This run uses the ASAP7 PDK with modified .lib files. The gates' delay, capacitance and power values were changed, so the results differ from those of the original ASAP7. The other PDK files (.lef, .gds, wire RC) are unchanged.

$ cat src/rtl/cache_bus_arbiter_pkg.sv
// Shared cache-bus types and arbiter state encoding for cache_bus_arbiter.
package cache_bus_arbiter_pkg;

   localparam int DEFAULT_REQ_CNT = 2;

   typedef struct packed {
      logic        valid;
      logic        write;
      logic        cached;
      logic [31:0] addr;
      logic [7:0]  burst_size;
      logic [1:0]  data_size;
      logic [31:0] w_data;
      logic [3:0]  w_strb;
   } cache_bus_req_t;

   typedef struct packed {
      logic        ready;
      logic        data_ok;
      logic        data_last;
      logic [31:0] r_data;
   } cache_bus_resp_t;

   typedef enum logic [2:0] {
      ARB_IDLE = 3'b001,
      ARB_ADDR = 3'b010,
      ARB_DATA = 3'b100
   } cache_arb_fsm_t;

   // Value driven downstream whenever no requester owns the bus.
   function automatic cache_bus_req_t idle_req();
      cache_bus_req_t r;
      r = '0;
      r.data_size = 2'b10;
      return r;
   endfunction

   function automatic int idx_width(int n);
      return (n > 1) ? $clog2(n) : 1;
   endfunction

endpackage

$ cat src/rtl/cache_bus_arbiter_if.sv
// Requester-side and downstream cache-bus signals shared by the arbiter.
interface cache_bus_arbiter_if #(parameter int REQ_CNT = 2);
   import cache_bus_arbiter_pkg::*;

   cache_bus_req_t    req_i [REQ_CNT];
   cache_bus_resp_t   resp_o [REQ_CNT];
   logic [REQ_CNT-1:0] busy_o;
   cache_bus_req_t    bus_req_o;
   cache_bus_resp_t   bus_resp_i;

   modport master (input req_i, bus_resp_i, output resp_o, busy_o, bus_req_o);
   modport slave  (output req_i, bus_resp_i, input resp_o, busy_o, bus_req_o);

endinterface

$ cat src/rtl/cache_bus_arb_pick.sv
// Combinational picker: the lowest set bit at or after ptr (wrapping) wins.
module cache_bus_arb_pick #(
   parameter int N     = 2,
   parameter int IDX_W = 1
) (
   input  logic [N-1:0]     valid,
   input  logic [IDX_W-1:0] ptr,
   output logic             any,
   output logic [IDX_W-1:0] winner
);

   logic [2*N-1:0] dbl;
   logic [N-1:0]   rot;

   assign dbl = {valid, valid};
   assign rot = N'(dbl >> ptr);

   // Scan downwards so the entry nearest the pointer is assigned last.
   always_comb begin
      any    = |valid;
      winner = '0;
      for (int i = N - 1; i >= 0; i--) begin
         if (rot[i]) winner = IDX_W'((int'(ptr) + i) % N);
      end
   end

endmodule

$ cat src/rtl/cache_bus_arbiter.sv
// Grants the downstream cache bus to one requester for a whole transaction.
// Define CACHE_BUS_ARB_RR_EN for round-robin; otherwise highest index wins.
module cache_bus_arbiter
   import cache_bus_arbiter_pkg::*;
#(
   parameter int REQ_CNT = DEFAULT_REQ_CNT
) (
   input logic clk,
   input logic rst_n,
   cache_bus_arbiter_if.master bus
);

   localparam int IDX_W = idx_width(REQ_CNT);

   cache_arb_fsm_t     state_q;
   logic [IDX_W-1:0]   owner_q;
   logic [REQ_CNT-1:0] valids;
   logic [REQ_CNT-1:0] pick_valid;
   logic [IDX_W-1:0]   pick_ptr;
   logic [IDX_W-1:0]   pick_idx;
   logic [IDX_W-1:0]   winner;
   logic               any_valid;

   always_comb begin
      for (int k = 0; k < REQ_CNT; k++) valids[k] = bus.req_i[k].valid;
   end

`ifdef CACHE_BUS_ARB_RR_EN
   logic [IDX_W-1:0] rr_q;

   assign pick_valid = valids;
   assign pick_ptr   = rr_q;
   assign winner     = pick_idx;
`else
   // Fixed priority reuses the picker on a bit-reversed request vector.
   always_comb begin
      for (int k = 0; k < REQ_CNT; k++) pick_valid[k] = valids[REQ_CNT-1-k];
   end
   assign pick_ptr = '0;
   assign winner   = IDX_W'(REQ_CNT - 1) - pick_idx;
`endif

   cache_bus_arb_pick #(.N(REQ_CNT), .IDX_W(IDX_W)) u_pick (
      .valid  (pick_valid),
      .ptr    (pick_ptr),
      .any    (any_valid),
      .winner (pick_idx)
   );

   always_ff @(posedge clk) begin
      if (!rst_n) begin
         state_q <= ARB_IDLE;
         owner_q <= '0;
`ifdef CACHE_BUS_ARB_RR_EN
         rr_q    <= '0;
`endif
      end else begin
         case (state_q)
            ARB_IDLE: if (any_valid) begin
               owner_q <= winner;
               state_q <= ARB_ADDR;
`ifdef CACHE_BUS_ARB_RR_EN
               rr_q    <= (int'(winner) == REQ_CNT - 1) ? '0 : winner + 1'b1;
`endif
            end
            ARB_ADDR: if (bus.bus_resp_i.ready) state_q <= ARB_DATA;
            ARB_DATA: if (bus.bus_resp_i.data_ok && bus.bus_resp_i.data_last) state_q <= ARB_IDLE;
            default:  state_q <= ARB_IDLE;
         endcase
      end
   end

   // Outputs are forced quiet while rst_n is low so nothing leaks before state settles.
   always_comb begin
      bus.bus_req_o = idle_req();
      bus.busy_o    = '0;
      for (int k = 0; k < REQ_CNT; k++) bus.resp_o[k] = '0;
      if (rst_n) begin
         for (int k = 0; k < REQ_CNT; k++) begin
            if (state_q == ARB_IDLE) bus.busy_o[k] = any_valid && (winner != IDX_W'(k));
            else                     bus.busy_o[k] = (owner_q != IDX_W'(k));
         end
         case (state_q)
            ARB_ADDR: begin
               bus.bus_req_o             = bus.req_i[owner_q];
               bus.resp_o[owner_q].ready = bus.bus_resp_i.ready;
            end
            ARB_DATA: begin
               bus.bus_req_o       = bus.req_i[owner_q];
               bus.bus_req_o.valid = 1'b0;
               bus.resp_o[owner_q] = bus.bus_resp_i;
            end
            default: ;
         endcase
      end
   end

endmodule

$ cat src/flat_wrapper.sv
// flat-port wrapper written by rule: the top's interface ports become plain ports
module cache_bus_arbiter_flat import cache_bus_arbiter_pkg::*;
#(
   parameter int REQ_CNT = DEFAULT_REQ_CNT
)
  (clk, rst_n, bus_req_i, bus_bus_resp_i, bus_resp_o, bus_busy_o, bus_bus_req_o);
  cache_bus_arbiter_if #(.REQ_CNT(REQ_CNT)) bus_i ();
  input logic clk;
  input logic rst_n;
  input wire logic [$bits(bus_i.req_i)-1:0] bus_req_i;
  input wire logic [$bits(bus_i.bus_resp_i)-1:0] bus_bus_resp_i;
  output wire logic [$bits(bus_i.resp_o)-1:0] bus_resp_o;
  output wire logic [$bits(bus_i.busy_o)-1:0] bus_busy_o;
  output wire logic [$bits(bus_i.bus_req_o)-1:0] bus_bus_req_o;
  assign bus_i.req_i = {>>{bus_req_i}};
  assign bus_i.bus_resp_i = bus_bus_resp_i;
  assign bus_resp_o = {>>{bus_i.resp_o}};
  assign bus_busy_o = bus_i.busy_o;
  assign bus_bus_req_o = bus_i.bus_req_o;
  cache_bus_arbiter #(.REQ_CNT(REQ_CNT)) u_core (.clk(clk), .rst_n(rst_n), .bus(bus_i));
endmodule
$ cat config.mk
export PLATFORM = asap7
export DESIGN_NAME = cache_bus_arbiter_flat
export DESIGN_NICKNAME = d
export VERILOG_FILES = /design/src/rtl/cache_bus_arbiter_pkg.sv /design/src/rtl/cache_bus_arbiter_if.sv /design/src/rtl/cache_bus_arb_pick.sv /design/src/rtl/cache_bus_arbiter.sv /design/src/flat_wrapper.sv
export SDC_FILE = /design/constraint.sdc
export NUM_CORES = 1
export LEC_CHECK = 0
export BUFFER_PORTS_ARGS = -buffer_cell BUFx2_ASAP7_75t_R
export CELL_PAD_IN_SITES_DETAIL_PLACEMENT = 1
export CELL_PAD_IN_SITES_GLOBAL_PLACEMENT = 2
export CORE_MARGIN = 1
export CORE_UTILIZATION = 18
export CORNER = WC
export DETAILED_ROUTE_END_ITERATION = 12
export PLACE_DENSITY = 0.94
export SYNTH_ARGS = -nofsm -noshare
export SYNTH_HDL_FRONTEND = slang
export SYNTH_SLANG_ARGS = --single-unit
export WC_NLDM_LIB_FILES = /design/modified/asap7sc7p5t_AO_RVT_SS_nldm_211120.lib /design/modified/asap7sc7p5t_INVBUF_RVT_SS_nldm_220122.lib /design/modified/asap7sc7p5t_OA_RVT_SS_nldm_211120.lib /design/modified/asap7sc7p5t_SIMPLE_RVT_SS_nldm_211120.lib /design/modified/asap7sc7p5t_SEQ_RVT_SS_nldm_220123.lib
$ cat constraint.sdc
# times in ps, capacitances in fF
create_clock -name clk -period 470 [get_ports clk]
set_input_delay 0 -clock clk [delete_from_list [all_inputs] [get_ports clk]]
set_output_delay 0 -clock clk [all_outputs]
set_load 5 [all_outputs]
$ cat asap7_excerpts/config.mk
# Some lines of asap7/config.mk
# The design's config.mk overrides what is set with ?=.
export DONT_USE_CELLS          = *x1p*_ASAP7* *xp*_ASAP7*
export DONT_USE_CELLS          += SDF* ICG*
export IO_PLACER_H             ?= M4
export IO_PLACER_V             ?= M5
export MIN_ROUTING_LAYER       ?= M2
export MIN_CLK_ROUTING_LAYER   ?= M4
export MAX_ROUTING_LAYER       ?= M7
$ cat asap7_excerpts/tech.lef
# Some lines of asap7/lef/asap7_tech_1x_201209.lef
LAYER M2
  TYPE ROUTING ;
  DIRECTION HORIZONTAL ;
  WIDTH 0.018 ;
  PITCH 0.045 0.036 ;
END M2
LAYER M3
  TYPE ROUTING ;
  DIRECTION VERTICAL ;
  PITCH 0.036 ;
  WIDTH 0.018 ;
END M3
LAYER M4
  TYPE ROUTING ;
  DIRECTION HORIZONTAL ;
  PITCH 0.048 ;
  WIDTH 0.024 ;
END M4
LAYER M5
  TYPE ROUTING ;
  DIRECTION VERTICAL ;
  PITCH 0.048 ;
  WIDTH 0.024 ;
END M5
LAYER M6
  TYPE ROUTING ;
  DIRECTION HORIZONTAL ;
  PITCH 0.064 ;
  WIDTH 0.032 ;
END M6
LAYER M7
  TYPE ROUTING ;
  DIRECTION VERTICAL ;
  PITCH 0.064 ;
  WIDTH 0.032 ;
  TYPE ROUTING ;
  DIRECTION VERTICAL ;
END M7
# Some lines of asap7/lef/asap7sc7p5t_28_R_1x_220121a.lef
SITE asap7sc7p5t
  CLASS CORE ;
  SIZE 0.054 BY 0.270 ;
END asap7sc7p5t
$ cat asap7_excerpts/setRC.tcl
# Some lines of asap7/setRC.tcl
# Resistance in kohm and capacitance in fF, per um of wire. Final timing uses extracted values instead.
set_layer_rc -layer M2 -resistance 4.62311E-02 -capacitance 1.84542E-01
set_layer_rc -layer M3 -resistance 3.63251E-02 -capacitance 1.53955E-01
set_layer_rc -layer M4 -resistance 2.03083E-02 -capacitance 1.89434E-01
set_layer_rc -layer M5 -resistance 1.93005E-02 -capacitance 1.71593E-01
set_layer_rc -layer M6 -resistance 1.18619E-02 -capacitance 1.76146E-01
set_layer_rc -layer M7 -resistance 1.25311E-02 -capacitance 1.47030E-01
set_wire_rc -signal -resistance 3.23151E-02 -capacitance 1.73323E-01
set_wire_rc -clock -resistance 5.13971E-02 -capacitance 1.44549E-01
$ cat asap7_excerpts/modified/cells.lib
/* modified .lib (not the original values) */
/* An excerpt, not the whole library; the values are the modified ones that the flow read. It holds,
   for a selection of cell families, the type with the most total area after synthesis of the first
   run. Some cells of the worst setup path after synthesis of the first run are included. Delay
   tables are given for some arcs of that path, cut to the rows and columns near its slews and
   loads. Further tables are examples, with their first few index points only. Units and nominal
   conditions, the same in each file, are given once. Other cells, attributes and tables are
   omitted. */
/* /design/modified/asap7sc7p5t_AO_RVT_SS_nldm_211120.lib (modified) */
library (asap7sc7p5t_AO_RVT_SS_nldm_211120) {
  delay_model : table_lookup;
  capacitive_load_unit (1,ff);
  leakage_power_unit : "1pW";
  time_unit : "1ps";
  voltage_unit : "1V";
  nom_voltage : 0.63;
  lu_table_template (delay_template_7x7_x1) {
    variable_1 : input_net_transition;
    variable_2 : total_output_net_capacitance;
  }
  power_lut_template (power_template_7x7_x1) {
    variable_1 : input_transition_time;
    variable_2 : total_output_net_capacitance;
  }
  cell (AO21x1_ASAP7_75t_R) {
    area : 0.08748;
    leakage_power () {
      value : 1834.91;
    }
    pin (Y) {
      direction : output;
      function : "(A1 * A2) + (B)";
      timing () {
        related_pin : "A1";
        timing_sense : positive_unate;
        timing_type : combinational;
        cell_rise (delay_template_7x7_x1) {
          index_1 ("5, 10");
          index_2 ("0.72, 1.44");
          values ( \
            "23.3039, 28.2628", \
            "24.4964, 29.4583" \
          );
        }
      }
      internal_power () {
        related_pin : "B";
        when : "(!A1 * !A2)";
        rise_power (power_template_7x7_x1) {
          index_1 ("5, 10");
          index_2 ("0.72, 1.44, 2.88");
          values ( \
            "0.113117, 0.116828, 0.119664", \
            "0.109841, 0.113695, 0.116799" \
          );
        }
      }
    }
    pin (A1) {
      direction : input;
      capacitance : 0.401315;
    }
    pin (A2) {
      direction : input;
      capacitance : 0.412037;
    }
    pin (B) {
      direction : input;
      capacitance : 0.41273;
    }
  }
}
/* /design/modified/asap7sc7p5t_INVBUF_RVT_SS_nldm_220122.lib (modified) */
library (asap7sc7p5t_INVBUF_RVT_SS_nldm_211120) {
  lu_table_template (delay_template_7x7_x1) {
    variable_1 : input_net_transition;
    variable_2 : total_output_net_capacitance;
  }
  power_lut_template (power_template_7x7_x1) {
    variable_1 : input_transition_time;
    variable_2 : total_output_net_capacitance;
  }
  cell (BUFx12f_ASAP7_75t_R) {
    area : 0.26244;
    leakage_power () {
      value : 14936.3;
    }
    pin (Y) {
      direction : output;
      function : "A";
      internal_power () {
        related_pin : "A";
        rise_power (power_template_7x7_x1) {
          index_1 ("5, 10, 20");
          index_2 ("5.76, 11.52");
          values ( \
            "1.04545, 1.08669", \
            "1.03256, 1.07335", \
            "1.00531, 1.03957" \
          );
        }
      }
    }
    pin (A) {
      direction : input;
      capacitance : 1.84942;
    }
  }
  cell (BUFx6f_ASAP7_75t_R) {
    area : 0.1458;
    pin (Y) {
      direction : output;
      function : "A";
      timing () {
        related_pin : "A";
        timing_sense : positive_unate;
        timing_type : combinational;
        cell_rise (delay_template_7x7_x1) {
          index_1 ("40, 80");
          index_2 ("5.76, 11.52, 23.04");
          values ( \
            "41.8733, 49.6469, 64.2451", \
            "52.7735, 60.6574, 75.3128" \
          );
        }
      }
    }
    pin (A) {
      direction : input;
      capacitance : 0.951354;
    }
  }
  cell (INVx1_ASAP7_75t_R) {
    area : 0.04374;
    leakage_power () {
      value : 1089.02;
    }
    pin (Y) {
      direction : output;
      function : "!A";
    }
    pin (A) {
      direction : input;
      capacitance : 0.654006;
    }
  }
  cell (INVx3_ASAP7_75t_R) {
    area : 0.0729;
    pin (Y) {
      direction : output;
      function : "!A";
      timing () {
        related_pin : "A";
        timing_sense : negative_unate;
        timing_type : combinational;
        cell_rise (delay_template_7x7_x1) {
          index_1 ("80, 160");
          index_2 ("1.44, 2.88, 5.76, 11.52");
          values ( \
            "27.3956, 36.7476, 51.0696, 71.8071", \
            "35.5137, 48.499, 68.3248, 97.3937" \
          );
        }
      }
    }
    pin (A) {
      direction : input;
      capacitance : 1.85565;
    }
  }
}
/* /design/modified/asap7sc7p5t_OA_RVT_SS_nldm_211120.lib (modified) */
library (asap7sc7p5t_OA_RVT_SS_nldm_211120) {
  lu_table_template (delay_template_7x7_x1) {
    variable_1 : input_net_transition;
    variable_2 : total_output_net_capacitance;
  }
  cell (OA21x2_ASAP7_75t_R) {
    area : 0.10206;
    leakage_power () {
      value : 2520.64;
    }
    pin (Y) {
      direction : output;
      function : "(A1 * B) + (A2 * B)";
      timing () {
        related_pin : "A1";
        timing_sense : positive_unate;
        timing_type : combinational;
        cell_rise (delay_template_7x7_x1) {
          index_1 ("5, 10, 20");
          index_2 ("1.44, 2.88, 5.76");
          values ( \
            "28.6874, 34.1995, 43.8203", \
            "30.142, 35.6617, 45.2855", \
            "33.4217, 38.915, 48.5462" \
          );
        }
      }
    }
    pin (A1) {
      direction : input;
      capacitance : 0.400144;
    }
    pin (A2) {
      direction : input;
      capacitance : 0.423481;
    }
    pin (B) {
      direction : input;
      capacitance : 0.414654;
    }
  }
}
/* /design/modified/asap7sc7p5t_SIMPLE_RVT_SS_nldm_211120.lib (modified) */
library (asap7sc7p5t_SIMPLE_RVT_SS_nldm_211120) {
  lu_table_template (delay_template_7x7_x1) {
    variable_1 : input_net_transition;
    variable_2 : total_output_net_capacitance;
  }
  power_lut_template (power_template_7x7_x1) {
    variable_1 : input_transition_time;
    variable_2 : total_output_net_capacitance;
  }
  cell (AND2x2_ASAP7_75t_R) {
    area : 0.08748;
    leakage_power () {
      value : 3726.46;
    }
    pin (Y) {
      direction : output;
      function : "(A * B)";
      timing () {
        related_pin : "B";
        timing_sense : positive_unate;
        timing_type : combinational;
        cell_rise (delay_template_7x7_x1) {
          index_1 ("20, 40, 80");
          index_2 ("2.88, 5.76");
          values ( \
            "53.9405, 67.9616", \
            "62.7171, 76.7074", \
            "75.85, 90.1088" \
          );
        }
      }
      internal_power () {
        related_pin : "B";
        rise_power (power_template_7x7_x1) {
          index_1 ("5, 10");
          index_2 ("1.44, 2.88");
          values ( \
            "0.187445, 0.195612", \
            "0.185152, 0.192779" \
          );
        }
      }
    }
    pin (A) {
      direction : input;
      capacitance : 0.460921;
    }
    pin (B) {
      direction : input;
      capacitance : 0.5051;
    }
  }
  cell (AND5x2_ASAP7_75t_R) {
    area : 0.2916;
    pin (Y) {
      direction : output;
      function : "(A * B * C * D * E)";
      timing () {
        related_pin : "B";
        timing_sense : positive_unate;
        timing_type : combinational;
        cell_rise (delay_template_7x7_x1) {
          index_1 ("40, 80");
          index_2 ("5.76, 11.52");
          values ( \
            "105.75, 134.709", \
            "118.191, 147.256" \
          );
        }
      }
    }
    pin (A) {
      direction : input;
      capacitance : 0.958738;
    }
    pin (B) {
      direction : input;
      capacitance : 0.911656;
    }
    pin (C) {
      direction : input;
      capacitance : 0.939684;
    }
    pin (D) {
      direction : input;
      capacitance : 0.908445;
    }
    pin (E) {
      direction : input;
      capacitance : 0.894112;
    }
  }
  cell (NAND2x1_ASAP7_75t_R) {
    area : 0.08748;
    leakage_power () {
      value : 979.104;
    }
    pin (Y) {
      direction : output;
      function : "(!A) + (!B)";
      timing () {
        related_pin : "A";
        timing_sense : negative_unate;
        timing_type : combinational;
        cell_rise (delay_template_7x7_x1) {
          index_1 ("5, 10");
          index_2 ("0.72, 1.44, 2.88");
          values ( \
            "18.5683, 24.4561, 35.9835", \
            "20.6079, 26.5462, 38.1215" \
          );
        }
      }
    }
    pin (A) {
      direction : input;
      capacitance : 0.897152;
    }
    pin (B) {
      direction : input;
      capacitance : 0.896711;
    }
  }
  cell (NOR2x1_ASAP7_75t_R) {
    area : 0.08748;
    leakage_power () {
      value : 2434.55;
    }
    pin (Y) {
      direction : output;
      function : "(!A * !B)";
      timing () {
        related_pin : "A";
        timing_sense : negative_unate;
        timing_type : combinational;
        cell_rise (delay_template_7x7_x1) {
          index_1 ("5, 10, 20");
          index_2 ("0.72, 1.44, 2.88");
          values ( \
            "21.4748, 28.636, 42.802", \
            "23.9883, 31.2026, 45.4268", \
            "28.3394, 35.6076, 49.9183" \
          );
        }
      }
    }
    pin (A) {
      direction : input;
      capacitance : 0.723958;
    }
    pin (B) {
      direction : input;
      capacitance : 0.735854;
    }
  }
  cell (OR3x1_ASAP7_75t_R) {
    area : 0.08748;
    leakage_power () {
      value : 2511.64;
    }
    pin (Y) {
      direction : output;
      function : "(A) + (B) + (C)";
      timing () {
        related_pin : "A";
        timing_sense : positive_unate;
        timing_type : combinational;
        cell_rise (delay_template_7x7_x1) {
          index_1 ("5, 10, 20");
          index_2 ("0.72, 1.44, 2.88");
          values ( \
            "18.8658, 23.6451, 32.8034", \
            "20.5761, 25.379, 34.5804", \
            "23.9869, 28.7643, 37.8611" \
          );
        }
      }
    }
    pin (A) {
      direction : input;
      capacitance : 0.527212;
    }
    pin (B) {
      direction : input;
      capacitance : 0.490467;
    }
    pin (C) {
      direction : input;
      capacitance : 0.490967;
    }
  }
  cell (XOR2x1_ASAP7_75t_R) {
    area : 0.17496;
    leakage_power () {
      value : 4112.41;
    }
    pin (Y) {
      direction : output;
      function : "(A * !B) + (!A * B)";
      timing () {
        related_pin : "A";
        timing_sense : positive_unate;
        timing_type : combinational;
        when : "!B";
        cell_rise (delay_template_7x7_x1) {
          index_1 ("5, 10");
          index_2 ("0.72, 1.44");
          values ( \
            "23.7813, 28.6006", \
            "25.5045, 30.3217" \
          );
        }
      }
    }
    pin (A) {
      direction : input;
      capacitance : 1.32313;
    }
    pin (B) {
      direction : input;
      capacitance : 1.33035;
    }
  }
}
/* /design/modified/asap7sc7p5t_SEQ_RVT_SS_nldm_220123.lib (modified) */
library (asap7sc7p5t_SEQ_RVT_SS_nldm_220123) {
  lu_table_template (delay_template_7x7) {
    variable_1 : input_net_transition;
    variable_2 : total_output_net_capacitance;
  }
  cell (DFFHQNx1_ASAP7_75t_R) {
    area : 0.2916;
    leakage_power () {
      value : 6674.27;
    }
    pin (QN) {
      direction : output;
      function : "IQN";
      timing () {
        related_pin : "CLK";
        timing_sense : non_unate;
        timing_type : rising_edge;
        cell_fall (delay_template_7x7) {
          index_1 ("5, 10, 20");
          index_2 ("1.44, 2.88, 5.76");
          values ( \
            "85.7492, 100.266, 121.4", \
            "87.7567, 102.288, 123.428", \
            "91.7736, 106.294, 127.442" \
          );
        }
      }
    }
    pin (CLK) {
      direction : input;
      capacitance : 0.397508;
    }
    pin (D) {
      direction : input;
      capacitance : 0.467006;
    }
    ff (IQN,IQNN) {
      clocked_on : "CLK";
      next_state : "!D";
    }
  }
}
The following results are with the modified .lib, not the original.
======== Use of the excerpt's cells after synthesis of the first run ========
instances and area
  library cell      number  total area (um2)
  AND2x2            147     12.860
  AO21x1            81      7.086
  BUFx12f           10      2.624
  DFFHQNx1          4       1.166
  BUFx6f            6       0.875
  AND5x2            2       0.583
  OA21x2            4       0.408
  NAND2x1           3       0.262
  OR3x1             3       0.262
  INVx1             5       0.219
  XOR2x1            1       0.175
  NOR2x1            1       0.087
  INVx3             1       0.073
  other types (15)  119     15.513
  all cells         387     42.195

======== Slew, load and delay along the worst setup path after synthesis of the first run ========
Ideal clock, no wire load.
launch
  path kind ............................... reg2out
  clock arrival at the launching flip-flop .. 0.0 ps
arc by arc
  library cell  timing arc  edges         slew at the input (ps)  fanout  load (fF)  arc delay (ps)  arrival at the output (ps)
  DFFHQNx1      CLK -> QN   rise -> fall  0.0                     6       5.44       117.0           117.0
  INVx3         A -> Y      fall -> rise  87.3                    5       3.38       40.4            157.4
  AND5x2        B -> Y      rise -> rise  49.5                    7       4.87       104.2           261.7
  BUFx6f        A -> Y      rise -> rise  69.0                    10      5.92       50.0            311.6
  AND2x2        B -> Y      rise -> rise  25.5                    1       5.00       66.7            378.3
end of the path
  arrival time ............................ 378.3 ps
  data required time ...................... 470.0 ps
  path slack .............................. 91.7 ps

The following results are with the modified .lib, not the original.
==> results_dict.tcl, run 1 <==
set metrics [dict create \
    outcome "finished with violations" \
    violated_checks "setup timing" \
    layout_overhead_on_the_synthesized_area_pct 96.1 \
    fmax_mhz 2010 \
    layout-drive-gt1-share 0.860 \
    cell_internal_pwr_uw 144 \
    cp_cell_sequence "BUFx6f -> BUFx12f -> BUFx12f -> AND2x2 -> AO21x1 -> AND2x4 -> BUFx4f" \
    critical_path.n_buffers_inverters 4 \
    dominant_combinational_cell_family_by_area_after_synthesis "simple AND/OR/NAND/NOR gates" \
    yosys.area_share.xor_xnor 0.00415 \
    netlist.top_cell.by_area "AND2x2" \
    worstHoldEndpoint "u_core.owner_q" \
    vias_in_the_first_global_route 5119 \
    path_common_cell "BUFx12f" \
    global_route.usage.total 0.0726 \
    route.m4.wl_um 277 \
    timing.critical_path.from_type "flop" \
    p_switching_uw 69.3 \
    synth_area_um2 42.2 \
    crit_path_max_fanout 14 \
    drt-vias-per-instance 5.81 \
    clockPowerShare 0.081 \
    synth_area_per_cell_um2 0.109 \
    synth-compound-area-share 0.206 \
    pin_count 352 \
    cts_max_level 1 \
    synth.cells.most_frequent "AND2x2 (147), AND2x4 (82), AO21x1 (81), BUFx2 (21), BUFx12f (10)" \
    grt_setup_unrepaired "true" \
    distinct_cell_type_count_of_the_synthesized_netlist 28 \
    buffer_ports.inserted 351 \
    clock_sinks 4 \
    cp-startpoint "u_core.owner_q" \
    fin_worst_skew_ps 1.72 \
    timing.reg2reg.setup_slack_ps 117 \
    worstSkewPairLatency_ps 74 \
    criticalPathCategory "flop to output port" \
    finalWorstPathRequiredPeriod_ps 497 \
    grt_pass1_wl_um 2780 \
    timing.max_slew.rel_slack 0.706 \
    routed_wl_um 1990 \
    chipHeight_um 17.3 \
    netlist_instances 387 \
    rows 56 \
    leakagePower_uw 2.88 \
    synth_simple_gate_area_frac 0.633 \
    floorplan.core_area_um2 231 \
    hold_path_cell_cnt 3 \
    finish.net_count 944 \
    timing.hold.worst.class "input port to flop" \
    synthFlopType "DFFHQNx1" \
    worst-r2r-cell-count 4 \
    yosysMostFrequentCell "AND2x2" \
    multiInputGateArea_um2 38.5 \
    firstDrtPassIters 2 \
    num_antenna_cells 0 \
    regToRegStartpoint "u_core.owner_q" \
    grt_start_max_net_pins 86 \
    drc 0 \
    grt_overflow_total 0 \
    cts_max_path_buffers 2 \
    timing.critical_path.slowest_cell_delay_ps 132 \
    via_count 4975 \
    syn_nets 586 \
    min_period_over_period 1.06 \
    finalHoldViolCount 0 \
    synth_sequential_area_ratio 0.0276 \
    power_per_cell_area_nw_per_um2 2610 \
    worst_path_setup_slack_after_routing_ps -27.4 \
    ff_latch_area_um2 1.20 \
    detailed_place_hpwl_um 1510 \
    power.ir.vdd_worst_mv 0.971 \
    routedLengthm2_um 665 \
    timing_worst_slew_pin_value_ps 93.9 \
    asyncSetResetFlopFracSynth 0 \
    netlist.area_leader.share 0.305 \
    initial_cell_density_of_the_core 0.183 \
    yosys.area_share.adder 0 \
    cts-buffers-inserted 3 \
    cp_top_family "buffers and inverters" \
    min-delay-start "rst_n" \
    power.sequential.fraction 0.060 \
    timing.critical_path.arrival_ps 497 \
    p_comb_frac 0.859 \
    place.gp.congestion 0.567 \
    finish.utilization 0.358 \
    ant_nets 0 \
    crit_required_ps 470 \
    worstReg2RegEnd "u_core.owner_q" \
    final_max_slew_viol_count 0 \
    yosysWarningCount 1 \
    endpoint_kind "output port" \
    max_cap_viol_count 0 \
    total_power_uw 216 \
    tritoncts_clock_tree "built" \
    post_synth_main_area_contributors "AND2x2 (30%), AND2x4 (28%), AO21x1 (17%), BUFx12f (6.2%), BUFx2 (3.6%)" \
    wl_per_cell_um 2.32 \
    crit_path_top_delay_cell "DFFHQNx3" \
    initialDrtViolationCount 59 \
    clock_tree.root_cell "BUFx4" \
    n_fill_cell 1443 \
    setup_viol 139 \
    post_cts_clock_slew_at_the_launch_and_capture_registers_of_the_worst_setup_and_hold_paths_ps 18 \
    synth-seq-cells 4 \
    sw_share 0.321 \
    route.m3.wl_um 852 \
    floorplan.die_area_um2 300 \
    die_w_um 17.3 \
]
## through the flow
step / area (um2) / worst slack, ps / setup TNS, ps / std cells / hold slack (ps)
finish: 82.7 / -27.4 / -2047 / 856 / 4.73
global placement: 67.9 / 29.6 / 0 / 829 / 53.6
detailed placement: 67.9 / 19.9 / 0 / 829 / 55.1
global route: 82.7 / -38.9 / -3951 / 856 / 7.85
floorplan: 42.2 / 91.7 / 0 / 387 / 15.3
CTS: 77.6 / -31.6 / -2899 / 847 / 5.46
## metal layers
layer / vias to the layer above / GRT usage
M1: 1944 / -
M2: 2381 / 0.138
M3: 423 / 0.134
M4: 225 / 0.0445
M5: 2 / 0.0432
M6: 0 / 0
M7: - / 0
## power by group through the flow
| stage | sequential (uW) | clock, uW | combinational (uW) |
|---|---|---|---|
| finish | 13.0 | 17.6 | 185 |
| global route | 13.0 | 18.2 | 193 |
| CTS | 13.4 | 17.7 | 171 |
| detailed placement | 13.8 | 0 | 157 |
| global placement | 13.8 | 0 | 156 |
| floorplan | 12.3 | 0 | 123 |
## how the worst max path moves through the flow
stage                              endpoint  slack, ps  depth (start not counted)
after floorplan              bus_resp_o[10]         92                          4
final                     bus_bus_req_o[12]        -27                          7
after global routing      bus_bus_req_o[12]        -39                          7
after global placement       bus_resp_o[42]         30                          5
after CTS                  bus_bus_req_o[3]        -32                          5
after detailed placement     bus_resp_o[43]         20                          5
## cells in the final DEF (no fill, tap or decap), drive strengths merged
master / n
XOR2: 1
BUF: 395
AOI211: 2
OR3: 3
AND3: 4
AO21: 81
OA21: 4
AO221: 1
OR4: 1
INV: 7
OA31: 1
AO31: 1
AND5: 3
OR2: 1
NAND2: 3
AND2: 229
NOR2: 1
DFFHQN: 4
OAI21: 1
AOI21: 1
## cell families after synthesis
group,Yosys count
flip-flops,4
AND/OR/NAND/NOR,245
XOR/XNOR,1
buffers and inverters,45
AO/OA/AOI/OAI,92
## worst register-to-register path: stages (launching register included)
cell      delay (ps)
DFFHQNx3         132
INVx4             36
BUFx8             68
OA31x2            73
OA21x2            28
## what timing repair did
action                                  CTS  global route
gates resized for setup                 294           111
endpoints found under the setup margin  146           152
hold endpoints to repair                  3             0
setup buffers                             7             5
pin swaps                                23            15
hold buffers                              2             0
cloned                                    5             4
## cell type report
cell class | count | share of cell area
timing repair buffer | 391 | 0.471
multi-input combinational | 338 | 0.466
tap | 112 | 0.0395
sequential | 4 | 0.0144
inverter | 7 | 0.00476
clock buffer | 4 | 0.00458
## state kept, by name (all words and copies together), names as in the netlist
register	count
u_core.owner_q	1
u_core.state_q	3
No activity file was read; power rests on OpenSTA's default activity.
==> run 2, diff against run 1 <==
Settings changed: GPL_TIMING_DRIVEN set to 0.
The following results are with the modified .lib, not the original.
==> run 2 against run 1 <==
  * The run still ends with setup timing unresolved
  * Maximum frequency rose by 4.1%
  * Worst setup slack gained 20 ps
  * Total power up 3.1%
  * Sequential power fell by 6%
  * Wire length increased by 4.6%
  * Hold slack improved by 0.96 ps
  * Core utilization grew 3.0 points
==> results_dict.tcl, run 2 (synthesis results as in run 1) <==
set metrics [dict create \
    vias_in_the_first_global_route 5172 \
    layer_with_the_highest_usage "M2" \
    violated_checks "setup timing" \
    place_inst 850 \
    grt_pass1_wl_um 2920 \
    detailed_place_hpwl_um 1610 \
    layout.cells.most_common "BUFx2" \
    flip_flop_count_of_the_largest_register_all_copies_and_words_added 3 \
    wl_per_cell_um 2.36 \
    endpoint_kind "output port" \
    cts_max_path_buffers 2 \
    firstDrtPassIters 3 \
    timing.max_slew.rel_slack 0.699 \
    ff_latch_area_um2 1.17 \
    multiInputGateArea_um2 38.5 \
    placement_cell_area_um2 71.0 \
    power.sequential.fraction 0.055 \
    fmax_mhz 2090 \
    fin_worst_skew_ps 1.01 \
    via_count 5051 \
    layout_overhead_on_the_synthesized_area_pct 112 \
    cell_internal_pwr_uw 148 \
    timing.critical_path.from_type "flop" \
    setup_viol 35 \
    initialDrtViolationCount 92 \
    min_period_over_period 1.02 \
    pin_count 352 \
    final_max_slew_viol_count 0 \
    p_comb_frac 0.879 \
    leakagePower_uw 3.36 \
    criticalPathCategory "flop to output port" \
    ant_nets 0 \
    crit_path_max_fanout 5 \
    initial_cell_density_of_the_core 0.183 \
    finalHoldViolCount 0 \
    grt_setup_unrepaired "true" \
    outcome "finished with violations" \
    grt.m4_usage 0.0502 \
    grt_overflow_total 0 \
    grt_start_max_net_pins 11 \
    floorplan.core_area_um2 231 \
    p_switching_uw 70.9 \
    max_cap_viol_count 0 \
    chipHeight_um 17.3 \
    top_register "u_core.state_q" \
    grt_util_m3 0.142 \
    finish.net_count 972 \
    power_per_cell_area_nw_per_um2 2490 \
    most-common-layout-cells "BUFx2 (222), BUFx6f (137), AND2x4 (124)" \
    clockPowerShare 0.067 \
    floorplan.die_area_um2 300 \
    layout-drive-gt1-share 0.864 \
    final_area_um2 89.6 \
    routed_wl_um 2080 \
    timing_worst_slew_pin_value_ps 96.5 \
    drc 0 \
    place.gp.congestion 0.561 \
    layoutNonFillerInstCount 883 \
    total_power_uw 223 \
    cts_max_level 1 \
    finalWorstPathRequiredPeriod_ps 478 \
    rows 56 \
    timing.critical_path.arrival_ps 478 \
    worstSkewPairLatency_ps 73 \
    clock_sinks 4 \
    power.ir.vdd_worst_mv 0.628 \
    timing.hold.worst.class "input port to flop" \
    crit_required_ps 470 \
    worst_path_setup_slack_after_routing_ps -7.72 \
    tritoncts_clock_tree "built" \
    clock_tree.root_cell "BUFx4" \
    post_cts_clock_slew_at_the_launch_and_capture_registers_of_the_worst_setup_and_hold_paths_ps 17 \
    largestRegisters "u_core.state_q: 3 flops, u_core.owner_q: 1 flops" \
    die_w_um 17.3 \
    cts-buffers-inserted 3 \
    setup_total_negative_slack_ps -123 \
    global_route.usage.total 0.0768 \
    use_m2 0.147 \
    num_antenna_cells 0 \
    drt-vias-per-instance 5.72 \
    n_fill_cell 1444 \
    buffer_ports.inserted 351 \
    sw_share 0.318 \
    placement.setup.worst_slack_ps 22.5 \
]
==> run 2: cell types whose count changed in the layout (fill, tap and decap cells not counted), moves of 4 or more <==
cell     before  now
AND2x2       96  105
AND2x4      133  124
BUFx12f       8   26
BUFx2       240  222
BUFx3        25   29
BUFx4f       13    4
BUFx6f      102  137
==> run 2: power by group through the flow <==
stage                     Combinational, uW  Sequential (uW)  Clock [uW]
after floorplan                         123             12.3           0
after global placement                  169             12.4           0
after detailed placement                170             12.4           0
after CTS                               192             11.9        15.0
after global routing                    204             12.2        15.4
final                                   196             12.2        14.8
==> run 2: metrics by stage <==
step | util | hold WS (ps)
floorplan | - | 15.3
global placement | 0.307 | 58.8
detailed placement | 0.307 | 59.3
CTS | 0.369 | 6.76
global route | 0.388 | 9.05
finish | 0.388 | 5.69
==> run 2: final timing paths <==
| kind | start | to | slack, ps | cells past startpoint |
|---|---|---|---|---|
| worst min register to register | u_core.state_q[1] | u_core.state_q[2] | 175 | 3 |
| worst min-delay path | bus_req_i[161] | u_core.state_q[1] | 6 | 4 |
| worst max-delay path | u_core.state_q[2] | bus_resp_o[4] | -8 | 7 |
| worst max register to register | u_core.state_q[2] | u_core.owner_q | 106 | 6 |
==> run 2: worst max-delay path, stage by stage (launching register included) <==
cell and delay (ps):
DFFHQNx1 100, BUFx6f 47, INVx5 18, AND5x2 88, BUFx6f 46, BUFx12f 32
AND2x4 39, BUFx6f 33
==> run 2: final cells by class <==
class,instances,share of cell area
repair buffers,381,0.452
multi-input cells,339,0.429
plain buffers,37,0.0612
well taps,112,0.0365
flip-flops and latches,4,0.0130
inverters,7,0.00423
clock buffers,3,0.00342
==> run 2: layer usage <==
layer,up-vias,routed length (um),part of all wire
M2,2388,699,0.34
M3,442,879,0.42
M1,2002,-,-
M4,219,301,0.14
M7,-,0,0
M6,0,0,0
M5,0,200,0.096
==> run 2: what timing repair did <==
action                                 in CTS  in global routing
resized for setup                         422                 87
hold buffers                                1                  0
endpoints found under the hold margin       2                  0
pin swaps                                  38                 23
setup endpoints to repair                 151                143
cloned                                     11                  5
setup buffers                              14                  2
==> run 3, diff against run 2 <==
Settings changed: REMOVE_ABC_BUFFERS set to 1.
The following results are with the modified .lib, not the original.
==> run 3 against run 2 <==
  * Register-to-register slack got worse by 7 ps
  * Core utilization up 5.0 points
  * Total power up 33%
  * Largest power group unchanged
  * Via count increased by 7.6%
  * Maximum frequency is 8.9% lower
  * Sequential power increased by 6%
  * Clock power increased by 18%
  * The run still ends with setup timing unresolved
  * Critical endpoint is now bus_resp_o[3]
  * Final area increased by 13%
  * Flip-flop and latch count unchanged
==> results_dict.tcl, run 3 (synthesis results as in run 1) <==
set metrics [dict create \
    min_period_over_period 1.12 \
    initialDrtViolationCount 37 \
    clock_tree.root_cell "BUFx4" \
    layout-drive-gt1-share 0.869 \
    drc 0 \
    cp_cell_sequence "BUFx6f -> INVx8 -> BUFx16f -> AND5x2 -> BUFx6f -> AND2x4 -> BUFx6f" \
    via_count 5435 \
    cp_top_family "buffers and inverters" \
    n_fill_cell 1415 \
    critical_path.n_buffers_inverters 5 \
    violated_checks "setup timing" \
    initial_cell_density_of_the_core 0.183 \
    grt_pass1_wl_um 3440 \
    clock_sinks 4 \
    wl_per_cell_um 2.80 \
    timing.critical_path.slowest_cell_delay_ps 132 \
    tritoncts_clock_tree "built" \
    global_route.usage.total 0.0922 \
    top_register "u_core.state_q" \
    floorplan.core_area_um2 231 \
    largestRegisters "u_core.state_q: 3 flops, u_core.owner_q: 1 flops" \
    worst_path_setup_slack_after_routing_ps -54.3 \
    cts_max_path_buffers 2 \
    path_common_cell "BUFx6f" \
    worstSkewPairLatency_ps 74 \
    max_cap_viol_count 0 \
    finish.utilization 0.438 \
    finalHoldViolCount 0 \
    num_antenna_cells 0 \
    fmax_mhz 1910 \
    grt_setup_unrepaired "true" \
    routed_wl_um 2520 \
    drt-vias-per-instance 6.04 \
    finish.net_count 988 \
    crit_path_max_fanout 8 \
    floorplan.die_area_um2 300 \
    grt_start_max_net_pins 23 \
    layout.cells.most_common "AND2x4" \
    outcome "finished with violations" \
    setup_viol 148 \
    timing_worst_slew_pin_value_ps 102 \
    chipHeight_um 17.3 \
    criticalPathCategory "flop to output port" \
    final_max_slew_viol_count 0 \
    leakagePower_uw 3.84 \
    power.ir.vdd_worst_mv 1.21 \
    crit_path_top_delay_cell "DFFHQNx3" \
    fin_worst_skew_ps 2.20 \
    timing.hold.ws_ps 5.75 \
    endpoint_kind "output port" \
    finalWorstPathRequiredPeriod_ps 524 \
    vias_in_the_first_global_route 5689 \
    timing.critical_path.from_type "flop" \
    pin_count 352 \
    cts_max_level 1 \
    post_cts_clock_slew_at_the_launch_and_capture_registers_of_the_worst_setup_and_hold_paths_ps 19 \
    grt_overflow_total 0 \
    timing.hold.worst.class "input port to flop" \
    crit_required_ps 470 \
    die_w_um 17.3 \
    power_per_cell_area_nw_per_um2 2930 \
    most-common-layout-cells "AND2x4 (207), BUFx2 (202), BUFx6f (171)" \
    timing.max_slew.rel_slack 0.681 \
    firstDrtPassIters 2 \
    ant_nets 0 \
    buffer_ports.inserted 351 \
    flip_flop_count_of_the_largest_register_all_copies_and_words_added 3 \
    timing.critical_path.arrival_ps 524 \
    detailed_place_hpwl_um 1540 \
    layout_overhead_on_the_synthesized_area_pct 140 \
    cts-buffers-inserted 3 \
    place.gp.congestion 0.568 \
    rows 56 \
]
run 3: changes by cell type in the layout (fill, tap and decap cells not counted), sizes merged:
cell and delta:
INV +2, BUF +14, AND5 +1
run 3: metrics by stage:
step                      setup WS (ps)  instances  power [uW]  setup TNS (ps)  instance area [um2]
after floorplan                    -638        349         128          -66468                 37.1
after global placement            -1114        812         181         -127466                 65.9
after detailed placement           -258        823         176          -15359                 68.3
after CTS                         -46.2        890         279           -2482                 95.4
after global routing              -61.8        900         305           -4932                  101
final                             -54.3        900         296           -3637                  101
run 3: repair_timing:
item                                   CTS  global route
pin swaps                              105            68
endpoints found under the hold margin    3             0
gates cloned                            25             2
setup endpoints to repair              153           153
hold buffers                             2             0
setup buffers                           37            10
resized for setup                      590           103
run 3: layout make-up:
type                            count  area [um2]  share of cell area
Timing Repair Buffer              431        52.2               0.516
Multi-Input combinational cell    340        43.5               0.430
Tap cell                          112        3.27              0.0323
Sequential cell                     4        1.22              0.0121
Inverter                            7       0.452             0.00447
Clock buffer                        4       0.379             0.00375
Timing Repair inverter              2       0.175             0.00173
run 3: final timing paths:
kind         slack (ps)           endpoint              start  depth (start not counted)
max                 -54      bus_resp_o[3]     u_core.owner_q                          7
min                   6  u_core.state_q[1]     bus_req_i[161]                          4
max reg2reg          99     u_core.owner_q     u_core.owner_q                          6
min reg2reg         178  u_core.state_q[2]  u_core.state_q[1]                          3
run 3: tightest hold or removal path: cells and delay by family:
kind | cells | cell delay [ps]
buffers and inverters | 1 | 30
AOI/OAI and AO/OA | 2 | 46
and+or+nand+nor | 1 | 24
run 3: power breakdown:
| group | internal [uW] | switching, uW |
|---|---|---|
| sequential | 11.8 | 1.14 |
| clock | 14.1 | 3.23 |
| combinational | 178 | 83.9 |
run 3: per-layer routing:
layer / GRT usage / share of wire / up-vias / wire length (um)
M1: - / - / 2040 / -
M2: 0.172 / 0.33 / 2748 / 825
M3: 0.185 / 0.47 / 464 / 1180
M4: 0.0584 / 0.14 / 183 / 341
M5: 0.0358 / 0.066 / 0 / 167
M6: 0 / 0 / 0 / 0
M7: 0 / 0 / - / 0
